[src/rtl/dmem_arbiter.sv]
// dmem_arbiter: shares the single external memory port between the icache
// refill path and the dcache refill/write-back path. One fixed-length burst
// is in flight at a time; simultaneous requests are resolved round-robin.
//
// Handshakes:
//   - Command channel: mem_req is valid and mem_rdy is ready. A command beat
//     transfers on a cycle where both are high. While mem_req is high and
//     mem_rdy is low, mem_we, mem_addr and mem_wdata hold their values.
//   - Read data: mem_rvalid has no back-pressure. Every beat is forwarded in
//     the same cycle on rdata, qualified by the owner's i_rvalid or d_rvalid.
//   - Write data: d_wdata is always valid while a write-back is in progress.
//     d_wpop marks the cycle in which the current word was accepted by memory.
//   - Requests: i_req and d_req are levels held until the matching done pulse.
//     They are sampled only in IDLE.
module dmem_arbiter #(
  parameter int BEATS = 4,
  parameter int AW    = 32
) (
  input  logic          clk,
  input  logic          rst_n,
  // icache refill path
  input  logic          i_req,
  input  logic [AW-1:0] i_addr,
  output logic          i_rvalid,
  output logic          i_done,
  // dcache refill / write-back path
  input  logic          d_req,
  input  logic          d_we,
  input  logic [AW-1:0] d_addr,
  input  logic [31:0]   d_wdata,
  output logic          d_wpop,
  output logic          d_rvalid,
  output logic          d_done,
  // shared read data
  output logic [31:0]   rdata,
  // memory port
  output logic          mem_req,
  output logic          mem_we,
  output logic [AW-1:0] mem_addr,
  output logic [31:0]   mem_wdata,
  input  logic          mem_rdy,
  input  logic          mem_rvalid,
  input  logic [31:0]   mem_rdata
);

  // The beat counter needs just enough bits to count 0..BEATS-1.
  localparam int CW = (BEATS > 1) ? $clog2(BEATS) : 1;
  localparam logic [CW-1:0] LAST_BEAT = CW'(BEATS - 1);

  // Owner encoding, also used for the round-robin history.
  localparam logic OWN_I = 1'b0;
  localparam logic OWN_D = 1'b1;

  typedef enum logic [1:0] {
    IDLE    = 2'd0,
    RD_CMD  = 2'd1,
    RD_DATA = 2'd2,
    WR_BEAT = 2'd3
  } state_t;

  // Registered state
  state_t        state;
  logic          owner;
  logic          last_gnt;
  logic [AW-1:0] base;
  logic [CW-1:0] count;

  // Next-state values
  state_t        state_nx;
  logic          owner_nx;
  logic          last_gnt_nx;
  logic [AW-1:0] base_nx;
  logic [CW-1:0] count_nx;

  // Decoded events
  logic          gnt_any;
  logic          gnt_d;
  logic          rd_beat;
  logic          rd_last;
  logic          wr_accept;
  logic          wr_last;
  logic [AW-1:0] wr_addr;

  // Arbitration: a lone requester wins outright; on a tie the requester that
  // was not granted last time wins, so a fresh reset hands the first tie to
  // the dcache.
  always_comb begin
    gnt_any = i_req | d_req;
    gnt_d   = 1'b0;
    if (i_req && d_req) begin
      gnt_d = (last_gnt == OWN_I);
    end else if (d_req) begin
      gnt_d = 1'b1;
    end
  end

  // Beat qualification. A read beat counts in RD_DATA, and also in the RD_CMD
  // cycle that gets its command accepted, so fast memories may return beat 0
  // alongside the accept. Beats arriving in any other state are dropped.
  always_comb begin
    rd_beat   = mem_rvalid &&
                ((state == RD_DATA) || ((state == RD_CMD) && mem_rdy));
    rd_last   = rd_beat && (state == RD_DATA) && (count == LAST_BEAT);
    wr_accept = (state == WR_BEAT) && mem_rdy;
    wr_last   = wr_accept && (count == LAST_BEAT);
    // Burst address wraps modulo 2^AW; the low two base bits pass through.
    wr_addr   = base + AW'({count, 2'b00});
  end

  // State register and burst bookkeeping; reset abandons any burst silently.
  always_ff @(posedge clk or negedge rst_n) begin
    if (!rst_n) begin
      state    <= IDLE;
      owner    <= OWN_I;
      last_gnt <= OWN_I;
      base     <= '0;
      count    <= '0;
    end else begin
      state    <= state_nx;
      owner    <= owner_nx;
      last_gnt <= last_gnt_nx;
      base     <= base_nx;
      count    <= count_nx;
    end
  end

  // Next-state and output decode; every output defaults to 0 so that IDLE
  // (and therefore reset) shows a fully quiet interface.
  always_comb begin
    state_nx    = state;
    owner_nx    = owner;
    last_gnt_nx = last_gnt;
    base_nx     = base;
    count_nx    = count;

    mem_req     = 1'b0;
    mem_we      = 1'b0;
    mem_addr    = '0;
    mem_wdata   = '0;
    i_rvalid    = 1'b0;
    i_done      = 1'b0;
    d_rvalid    = 1'b0;
    d_done      = 1'b0;
    d_wpop      = 1'b0;
    rdata       = '0;

    unique case (state)
      IDLE: begin
        // Grant cycle only latches the burst; no bus activity yet.
        count_nx = '0;
        if (gnt_any) begin
          owner_nx    = gnt_d ? OWN_D : OWN_I;
          last_gnt_nx = gnt_d ? OWN_D : OWN_I;
          base_nx     = gnt_d ? d_addr : i_addr;
          state_nx    = (gnt_d && d_we) ? WR_BEAT : RD_CMD;
        end
      end

      RD_CMD: begin
        mem_req  = 1'b1;
        mem_addr = base;
        if (mem_rdy) begin
          state_nx = RD_DATA;
        end
        if (rd_beat) begin
          count_nx = count + 1'b1;
        end
      end

      RD_DATA: begin
        if (rd_beat) begin
          count_nx = count + 1'b1;
        end
        if (rd_last) begin
          count_nx = '0;
          state_nx = IDLE;
        end
      end

      WR_BEAT: begin
        mem_req   = 1'b1;
        mem_we    = 1'b1;
        mem_addr  = wr_addr;
        mem_wdata = d_wdata;
        d_wpop    = wr_accept;
        d_done    = wr_last;
        if (wr_accept) begin
          count_nx = count + 1'b1;
        end
        if (wr_last) begin
          count_nx = '0;
          state_nx = IDLE;
        end
      end

      default: begin
        state_nx = IDLE;
      end
    endcase

    // Read data steering: same-cycle pass-through to the burst owner only.
    if (rd_beat) begin
      rdata = mem_rdata;
      if (owner == OWN_D) begin
        d_rvalid = 1'b1;
        d_done   = rd_last;
      end else begin
        i_rvalid = 1'b1;
        i_done   = rd_last;
      end
    end
  end

endmodule

[config.mk]
export PLATFORM = ihp-sg13g2
export DESIGN_NAME = dmem_arbiter
export DESIGN_NICKNAME = d
export VERILOG_FILES = /design/src/rtl/dmem_arbiter.sv
export SDC_FILE = /design/constraint.sdc
export NUM_CORES = 1
export LEC_CHECK = 0
export BUFFER_PORTS_ARGS = -buffer_cell sg13g2_buf_2
export CAP_MARGIN = 20
export CORE_UTILIZATION = 30
export CTS_BUF_LIST = sg13g2_buf_8
export DETAILED_ROUTE_END_ITERATION = 6
export GPL_TIMING_DRIVEN = 0
export SYNTH_ARGS = -nofsm -noshare
export SYNTH_HDL_FRONTEND = slang
export SYNTH_SLANG_ARGS = --single-unit
[constraint.sdc]
create_clock -name clk -period 3.07 [get_ports clk]
set_input_delay 0.307 -clock clk [delete_from_list [all_inputs] [get_ports clk]]
set_output_delay 0.307 -clock clk [all_outputs]
set_load 0.01 [all_outputs]
[After elaboration in Yosys (flattened, before gate mapping)]
Index checks and enable logic that the tools add are counted.
Storage, ports and cells
  register bits: 37
  logic and storage cells: 60
Operators by class
  add/subtract/negate cells: 2
  eq/ne operators: 9
  muxes and demuxes: 30
  bitwise operators: 2
  reductions and logical operators: 13
Operators by type and width (number)
  $mux W32: 3
  $pmux W32 S2: 1
  $add A32 B4 Y32: 1
  $mux W2: 9
  $pmux W2 S4: 2
  $mux W1: 15
  $logic_and A1 B1 Y1: 8
  $ne A2 B2 Y1 const B: 4
  $eq A2 B2 Y1 const B: 3
  $reduce_and A4 Y1: 1
  $ne A3 B3 Y1 const B: 1
  $add A2 B1 Y2 const B: 1
  $eq A2 B1 Y1 const B: 1
  $logic_not A2 Y1: 1
  $reduce_and A2 Y1: 1
  $reduce_or A2 Y1: 1
  $logic_or A1 B1 Y1: 1
  $not A1 Y1: 1
  $or A1 B1 Y1: 1

[Longest topological paths before layout]
Gate-level depths: netlist (run 1).
  depth after elaboration: 8
  gate-level depth with buffers: 8
  mapped depth without buffers: 5

[Worst setup path after synthesis (run 1)]
OpenSTA, ideal clock, no wires.
  kind: register to output
  from: reg base[18]
  to: out mem_addr[31]
  arrival: 1.193 ns
  required time: 2.763 ns
  path slack: 1.570 ns
  stages on the path, launching flop included: 7
  buffers on the path: 1
  cells stage by stage: dfrbpq_1 buf_8 nand4_1 nor3_2 nand4_1 nor4_2 mux2_1
On the way
  cells in the longest elaborated chain, start to end: 2
Ends and longest elaborated chain
  start: declaration: RTL line 65  | logic [AW-1:0] base;
  start signal: assignment: RTL line 122  | base <= base_nx;
  $add A32 B4 Y32: RTL line 107  | wr_addr = base + AW'({count, 2'b00});
  $pmux W32 S2: RTL line 147  | unique case (state)
  end: declaration: RTL line 39  | output logic [AW-1:0] mem_addr,
No other way between the ends.

[Final worst setup path (run 1)]
  from: reg count[0]
  to: out mem_addr[26]
On the way
  cells in the longest elaborated chain, start to end: 2
Ends and longest elaborated chain
  start: declaration: RTL line 66  | logic [CW-1:0] count;
  start signal: assignment: RTL line 123  | count <= count_nx;
  $add A32 B4 Y32: RTL line 107
  $pmux W32 S2: RTL line 147
No other way between the ends.

==> results of run 1 <==
==> area by class of cell <==
| cell class | instances | area [µm²] | share of cell area |
|---|---|---|---|
| Multi-Input combinational cell | 305 | 3470 | 0.425 |
| Timing Repair Buffer | 265 | 2350 | 0.287 |
| Sequential cell | 37 | 1810 | 0.222 |
| Buffer | 35 | 279 | 0.0341 |
| Clock buffer | 9 | 212 | 0.0259 |
| Inverter | 7 | 38.1 | 0.00466 |
| Clock inverter | 3 | 16.3 | 0.00200 |
==> kinds of logic after synthesis <==
kind of cell | after synthesis | synth area share
buffers and inverters | 42 | 0.0567
muxes | 65 | 0.211
xor gates and xnor gates | 22 | 0.0570
and+or+nand+nor | 186 | 0.299
AOI/OAI and AO/OA | 32 | 0.0528
DFF | 37 | 0.323
==> power breakdown <==
part	internal [W]	switching, W
clock	0.000218	0.000139
sequential	0.000981	0.000137
combinational	0.000726	0.000728
==> per-stage QoR <==
step	instance area [µm²]	util	hold WS (ps)	std cells	worst slack, ps
5_1_grt	8180	0.454	330	661	618
2_1_floorplan	5600	-	298	384	1570
3_3_place_gp	7740	0.429	312	619	1320
6_report	8180	0.454	315	661	804
4_1_cts	8180	0.454	317	661	810
3_5_place_dp	7950	0.441	310	649	1020
==> cells in the final DEF, fill, tap and decap left out <==
| master | count |
|---|---|
| buf_2 | 240 |
| and2_1 | 82 |
| mux2_1 | 64 |
| buf_1 | 59 |
| dfrbpq_1 | 37 |
| nor2_1 | 32 |
| nand2_1 | 27 |
| o21ai_1 | 18 |
| xor2_1 | 17 |
| nand4_1 | 15 |
| a21oi_1 | 12 |
| inv_1 | 10 |
| buf_8 | 10 |
| nand3_1 | 8 |
| nor3_1 | 5 |
| or3_1 | 5 |
| xnor2_1 | 5 |
| nor4_2 | 2 |
| nor2b_1 | 2 |
| or2_1 | 2 |
| and4_1 | 1 |
| nor3_2 | 1 |
| or3_2 | 1 |
| and3_1 | 1 |
| nand3b_1 | 1 |
| a22oi_1 | 1 |
| a21o_1 | 1 |
| mux2_2 | 1 |
| nor4_1 | 1 |
==> critical path, cell delays in order (launching register included) <==
cell and delay [ps]:
dfrbpq_1 170, buf_2 70, buf_1 160, nand2_1 130, o21ai_1 110, buf_2 110, buf_1 160, nand4_1 160
buf_2 130, buf_1 150, or3_1 160, a21oi_1 140, buf_2 130
==> registers in the layout, summed over array words and instances (netlist names) <==
register	cells
state	2
count	2
base	32
last_gnt	1
==> worst paths after layout <==
path / from / cells past startpoint / slack, ps / to
min: base[0] / 1 / 320 / base[0]
min in group asynchronous: rst_n / 2 / 460 / base[31]
max reg2reg: state[0] / 8 / 1500 / base[18]
max: count[0] / 12 / 800 / mem_addr[26]
min reg2reg: base[0] / 1 / 320 / base[0]
max in group asynchronous: rst_n / 4 / 2020 / base[0]
==> metal layers <==
metal	global-route usage	share of wire	up-vias
Metal2	0.214	0.55	1618
Metal3	0.124	0.42	73
Metal5	0	0	-
Metal1	-	-	1866
Metal4	0.00277	0.025	0
==> flow_summary_export.csv, run 1 <==
group,metric,value,unit
run_status,status,"completed",
logic_synthesis,synth_cell_types,29,
sta,finalHoldViolations,0,
sta,finalSetupViolCount,0,
routing,vias,3557,
floorplan,die_area,0.0295,mm²
clock_tree,htree_levels,3,
sta,drv_fanout,0,
global_route,antenna_found_initial,0,
floorplan,start_util,0.311,
clock_tree,root_buffer,"buf_8",
clock_tree,clock_sinks,37,
floorplan,io_pins,238,
pwr,vdd_drop_max,5.14,mV
flow_run,cap_violations,0,
sta,worst_pin_slew,296,ps
pwr,p_per_area,358,mW/mm²
floorplan,die_width,172,µm
logic_synthesis,ys.flop_type,"dfrbpq_1",
pwr,p_leak,671,nW
clock_tree,clk_latency,170,ps
routing,drtIter0Drc,187,
floorplan,fp.coreArea,0.0180,mm²
logic_synthesis,syn_nets,519,
layout,syn2layout_area_growth,46.0,%
setup_path,path_max_fanout,8,
global_route,grt_pass1_wl,27.2,mm
routing,vias_per_cell,5.38,
routing,wl_metal3,7.99,mm
clock_tree,clk_path_buf_depth,2,
clock_tree,cts_setup_buffers,0,
sta,setup_tns,0,ps
routing,dr_wl_metal4,473,µm
logic_synthesis,synthCells,384,
setup_path,cp.required,2760,ps
layout,drive_above_1_share,0.386,
clock_tree,cts_resized,0,
logic_synthesis,ys_ff_latch,37,
routing,finalWirelength,18.9,mm
logic_synthesis,yosysTopAreaCell,"dfrbpq_1",
global_route,track_usage,0.0827,
floorplan,n_tap_cell,0,
floorplan,num_rows,35,
sta,finalClockSkew,1.90,ps
logic_synthesis,synth_top_area_share,0.323,
logic_synthesis,yosys_warnings,1,
setup_path,worstSetupPathType,"flop to output pin",
global_route,overflow,0,
floorplan,die_h,172,µm
logic_synthesis,yosys-top-cells-area,"dfrbpq_1 32%, mux2_1 21%, and2_1 13%",
clock_tree,cts_made_buffers,9,
routing,drc,0,
setup_path,endpoint_kind,"output pin",
pwr,finalPower,0.00293,W
routing,metal2_length,10.4,mm
place,numPortBuffers,235,
clock_tree,clkTransAtPathRegs,30,ps
sta,rsz0062_at_grt,"no",
place,post-dp-hpwl,16.3,mm
layout,diodes,0,
setup_path,arrival,1960,ps
routing,drtAntennaViolNets,0,
place,place_congestion,0.553,
logic_synthesis,syn_area,0.00560,mm²
layout,fillers,1112,
sta,relSlewSlack,0.882,
worst_hold_path,hold_class,"flop to flop",
global_route,grt_max_degree,9,
sta,fmaxAchievable,0.441,GHz
global_route,grt_pass1_vias,3784,
routing,dr.pass1.iters,4,
clock_tree,cts_tree,"done",
sta,finalMaxSlewViolations,0,
layout,final_nets,795,
setup_path,worstSetupStartpointType,"flop",
logic_synthesis,yosysMostFrequentCell,"and2_1",
logic_synthesis,synthTopCellsByCount,"82 x and2_1, 64 x mux2_1, 37 x dfrbpq_1, 32 x nor2_1, 29 x buf_1",
clock_tree,postCtsHoldBufs,0,
logic_synthesis,syn-mean-instance-area,14.6,µm²
sta,layout_min_cycle_time,2270,ps
logic_synthesis,synth.yosys.seq_area_share,0.323,
sta,period_share,0.738,
routing,wl_per_cell,28.5,µm
Power figures use the tool's default switching activity.
==> run 2: changes to the inputs <==
clock period = 2.2 ns   (was 3.07 ns; I/O delays follow)
==> flow_summary_export.csv, run 2 (synthesis results as in run 1) <==
group,metric,value,unit
layout,syn2layout_area_growth,46.2,%
floorplan,die_h,172,µm
routing,vias_per_cell,5.36,
layout,fillers,1111,
worst_hold_path,hold_class,"input pin to flop",
sta,layout_min_cycle_time,2030,ps
clock_tree,clk_latency,170,ps
setup_path,rr_worst_depth,8,
worst_hold_path,holdPathEnd,"last_gnt",
sta,finalMaxSlewViolations,0,
sta,period_share,0.924,
setup_path,worstReg2RegEnd,"base[18]",
setup_path,worstSetupStartpointType,"flop",
clock_tree,cts_tree,"done",
place,post-dp-hpwl,16.3,mm
routing,wl_metal3,8.00,mm
clock_tree,clk_path_buf_depth,2,
place,dp_cells,649,
worst_hold_path,hp-start,"d_req",
layout,regMostFlops,"base",
pwr,vdd_drop_max,7.16,mV
routing,dr.pass1.iters,4,
global_route,antenna_found_initial,0,
floorplan,start_util,0.311,
sta,finalHoldViolations,0,
floorplan,num_rows,35,
routing,drtIter0Drc,217,
sta,setup_tns,0,ps
layout,final_common_cell,"buf_2",
floorplan,die_area,0.0295,mm²
layout,multiInputGateArea,0.00347,mm²
sta,finalClockSkew,1.77,ps
global_route,overflow,0,
global_route,grt_pass1_vias,3784,
sta,finalSetupViolCount,0,
setup_path,path_max_fanout,8,
layout,regArea,0.00181,mm²
clock_tree,clock_sinks,37,
pwr,p_leak,671,nW
place,dpl-instance-area,0.00795,mm²
clock_tree,postCtsHoldBufs,0,
sta,rsz0062_at_grt,"no",
floorplan,io_pins,238,
layout,largest_register_ffs,32,
routing,dr_wl_metal4,561,µm
setup_path,arrival,1810,ps
layout,final_cell_area,0.00819,mm²
layout,largest_registers,"base (32), count (2), state (2)",
pwr,finalPower,0.00409,W
layout,final_nets,796,
layout,post-route-util,0.454,
floorplan,n_tap_cell,0,
routing,drc,0,
global_route,grt_max_degree,9,
layout,diodes,0,
worst_hold_path,hold_depth,3,
routing,drtAntennaViolNets,0,
run_status,status,"completed",
setup_path,ff2ff_setup_slack,630,ps
setup_path,worstSetupPathType,"flop to output pin",
floorplan,fp.coreArea,0.0180,mm²
layout,final_cells,662,
clock_tree,htree_levels,3,
sta,worst_pin_slew,295,ps
clock_tree,cts_made_buffers,9,
routing,finalWirelength,18.9,mm
global_route,grt_pass1_wl,27.2,mm
sta,fmaxAchievable,0.492,GHz
global_route,track_usage,0.0827,
routing,vias,3549,
sta,drv_fanout,0,
layout,drive_above_1_share,0.388,
layout,mostFrequentLayoutCells,"242 x buf_2, 82 x and2_1, 64 x mux2_1",
flow_run,cap_violations,0,
setup_path,rr_startpoint,"state[0]",
floorplan,die_width,172,µm
routing,metal2_length,10.3,mm
clock_tree,root_buffer,"buf_8",
setup_path,cp.required,1980,ps
routing,wl_per_cell,28.5,µm
pwr,p_per_area,500,mW/mm²
place,numPortBuffers,235,
clock_tree,clkTransAtPathRegs,30,ps
place,place_congestion,0.553,
setup_path,endpoint_kind,"output pin",
sta,relSlewSlack,0.882,
run 2: timing repair:
action | CTS | global route
endpoints found under the hold margin | 0 | 0
resized for setup | 0 | 2
setup buffers | 0 | 1
setup endpoints to repair | 0 | 11
run 2: cell type report:
cell class,instances,area share
inverters,7,0.00465
clock buffers,9,0.0259
multi-input cells,305,0.424
repair buffers,266,0.288
plain buffers,35,0.0341
flip-flops and latches,37,0.221
clock inverters,3,0.00199
run 2: metrics by stage:
stage | setup WS, ps | hold WS, ps
detailed placement | 234 | 310
CTS | 27.2 | 270
global route | 3.96 | 270
floorplan | 787 | 298
global placement | 537 | 312
finish | 167 | 285
run 2: worst max path at each step:
stage	startpoint	endpoint	slack [ps]	cells past startpoint
finish	count[0]	mem_addr[22]	170	12
global route	count[0]	mem_addr[22]	4	12
CTS	count[0]	mem_addr[26]	30	12
detailed placement	count[0]	mem_addr[26]	230	12
global placement	base[18]	mem_addr[31]	540	7
floorplan	base[18]	mem_addr[31]	790	6
run 2: per-layer routing:
metal   track usage  part of all wire  vias to the layer above
Metal1            -                 -                     1868
Metal2        0.214              0.55                     1610
Metal3        0.124              0.42                       71
Metal4      0.00277             0.030                        0
Metal5            0                 0                        -
run 2: power breakdown:
group	switching [W]	internal, W
Combinational	0.00102	0.00102
Sequential	0.000193	0.00137
Clock	0.000193	0.000304
run 2: critical path: stages, from the launching register on:
cell and delay [ps]:
dfrbpq_1 170, buf_2 70, buf_2 120, nand2_1 100, o21ai_1 110, buf_2 110, buf_2 130, nand4_1 150
buf_2 130, buf_1 150, or3_2 190, a21oi_1 100, buf_2 120
==> run 3: changes to the inputs <==
ABC_AREA = 1   (was unset)
CTS_CLUSTER_DIAMETER = 150   (was unset)
HOLD_SLACK_MARGIN = 0.05   (was unset)
==> flow_summary_export.csv, run 3 <==
group,metric,value,unit
run_status,status,"completed",
global_route,grt_pass1_wl,28.4,mm
routing,drtAntennaViolNets,0,
logic_synthesis,yosysMostFrequentCell,"nor2b_1",
routing,dr.pass1.iters,4,
setup_path,cp-startpoint,"base[12]",
place,place_congestion,0.663,
logic_synthesis,syn_area,0.00515,mm²
layout,diodes,0,
place,post-dp-hpwl,17.1,mm
sta,drv_fanout,0,
clock_tree,root_buffer,"buf_8",
layout,final_common_cell,"buf_2",
global_route,overflow,0,
setup_path,cp.required,1980,ps
sta,worst_pin_slew,297,ps
layout,mostFrequentLayoutCells,"238 x buf_2, 65 x inv_1, 65 x nor2b_1",
pwr,p_leak,605,nW
floorplan,fp.coreArea,0.0168,mm²
global_route,track_usage,0.0936,
routing,wl_per_cell,27.2,µm
logic_synthesis,yosys-top-cells-area,"dfrbpq_1 35%, nor2b_1 11%, nand2_1 8.5%",
pwr,finalPower,0.00388,W
setup_path,rr_startpoint,"state[0]",
logic_synthesis,synthTopCellsByCount,"65 x nor2b_1, 62 x inv_1, 60 x nand2_1, 47 x nor2_1, 42 x a21oi_1",
logic_synthesis,syn-mean-instance-area,11.7,µm²
sta,rsz0062_at_grt,"no",
pwr,vdd_drop_max,9.46,mV
logic_synthesis,synth.yosys.seq_area_share,0.352,
clock_tree,clk_path_buf_depth,2,
floorplan,num_rows,34,
floorplan,die_area,0.0276,mm²
layout,largest_registers,"base (32), count (2), state (2)",
layout,largest_register_ffs,32,
floorplan,start_util,0.307,
global_route,antenna_found_initial,0,
clock_tree,cts_made_buffers,9,
sta,finalClockSkew,1.71,ps
routing,dr_wl_metal4,363,µm
setup_path,worstSetupStartpointType,"flop",
flow_run,cap_violations,0,
sta,relSlewSlack,0.882,
logic_synthesis,syn_nets,575,
logic_synthesis,ys_ff_latch,37,
worst_hold_path,hold_class,"input pin to flop",
routing,finalWirelength,19.6,mm
logic_synthesis,ys.flop_type,"dfrbpq_1",
routing,vias,3801,
floorplan,die_h,166,µm
sta,period_share,0.904,
worst_hold_path,hp-start,"d_addr[20]",
clock_tree,cts_tree,"done",
setup_path,arrival,1770,ps
sta,setup_tns,0,ps
clock_tree,clkTransAtPathRegs,30,ps
clock_tree,clock_sinks,37,
pwr,p_per_area,499,mW/mm²
setup_path,worstSetupPathType,"flop to output pin",
layout,syn2layout_area_growth,51.0,%
routing,drtIter0Drc,217,
layout,final_nets,857,
sta,fmaxAchievable,0.503,GHz
sta,finalHoldViolations,0,
floorplan,io_pins,238,
floorplan,n_tap_cell,0,
logic_synthesis,yosysTopAreaCell,"dfrbpq_1",
sta,layout_min_cycle_time,1990,ps
setup_path,path_max_fanout,4,
routing,drc,0,
routing,wl_metal3,9.99,mm
logic_synthesis,synth_top_area_share,0.352,
logic_synthesis,synthCells,440,
place,numPortBuffers,237,
sta,finalSetupViolCount,0,
routing,metal2_length,9.29,mm
logic_synthesis,yosys_warnings,1,
layout,drive_above_1_share,0.358,
clock_tree,htree_levels,3,
routing,topRoutingLayerUsed,"Metal4",
logic_synthesis,synth_cell_types,23,
setup_path,endpoint_kind,"output pin",
global_route,grt_pass1_vias,3856,
clock_tree,clk_latency,170,ps
clock_tree,cts_resized,0,
floorplan,die_width,166,µm
global_route,grt_max_degree,11,
layout,regMostFlops,"base",
routing,vias_per_cell,5.26,
sta,finalMaxSlewViolations,0,
==> run 3: report_power, final <==
group	switching (W)	internal (W)
Sequential	0.000155	0.00136
Combinational	0.00111	0.000762
Clock	0.000187	0.000304
==> run 3: cell families after synthesis <==
family,after synthesis,synth area share
AND/OR/NAND/NOR,225,0.371
AO/OA/AOI/OAI,90,0.173
buffers and inverters,87,0.101
flip-flops,37,0.352
XOR/XNOR,1,0.00282
==> run 3: stage by stage <==
stage	hold WS (ps)	util	instance area (µm²)	setup slack, ps	cells
global placement	288	0.435	7300	302	677
global route	204	0.463	7770	0.324	723
CTS	203	0.461	7730	89.5	717
detailed placement	288	0.447	7500	297	705
floorplan	274	-	5150	749	440
finish	221	0.463	7770	212	723
==> run 3: routing by layer <==
layer | up-vias | GRT usage
Metal1 | 2029 | -
Metal2 | 1712 | 0.215
Metal3 | 60 | 0.164
Metal4 | 0 | 0.000821
Metal5 | - | 0
==> run 3: final cells by class <==
| cell class | instances | area [µm²] |
|---|---|---|
| fill | 1066 | 9000 |
| sequential | 37 | 1810 |
| timing repair buffer | 271 | 2400 |
| clock buffer | 9 | 212 |
| multi-input combinational | 316 | 2820 |
| inverter | 63 | 345 |
| buffer | 24 | 174 |
| clock inverter | 3 | 16.3 |
==> run 3: worst paths after layout <==
check	cells after the start	slack, ps	end
min in group asynchronous	2	470	count[0]
setup / recovery	10	210	mem_addr[31]
setup reg to reg	10	630	state[1]
hold / removal	3	220	base[20]
max in group asynchronous	4	1130	base[29]
hold reg to reg	2	300	base[0]
==> run 3: worst max-delay path, cell delays in order, from the launching register on <==
cell and delay, ps:
dfrbpq_1 200, inv_1 70, nor4_1 290, inv_1 170, nor3_2 190, nand3_1 180
nor3_2 140, nand2_1 80, nand2_1 40, nor2b_1 120, buf_2 110
==> run 3: repair_timing <==
item / CTS / global route
hold buffers: 0 / 0
endpoints found under the setup margin: 0 / 1
setup buffers: 0 / 5
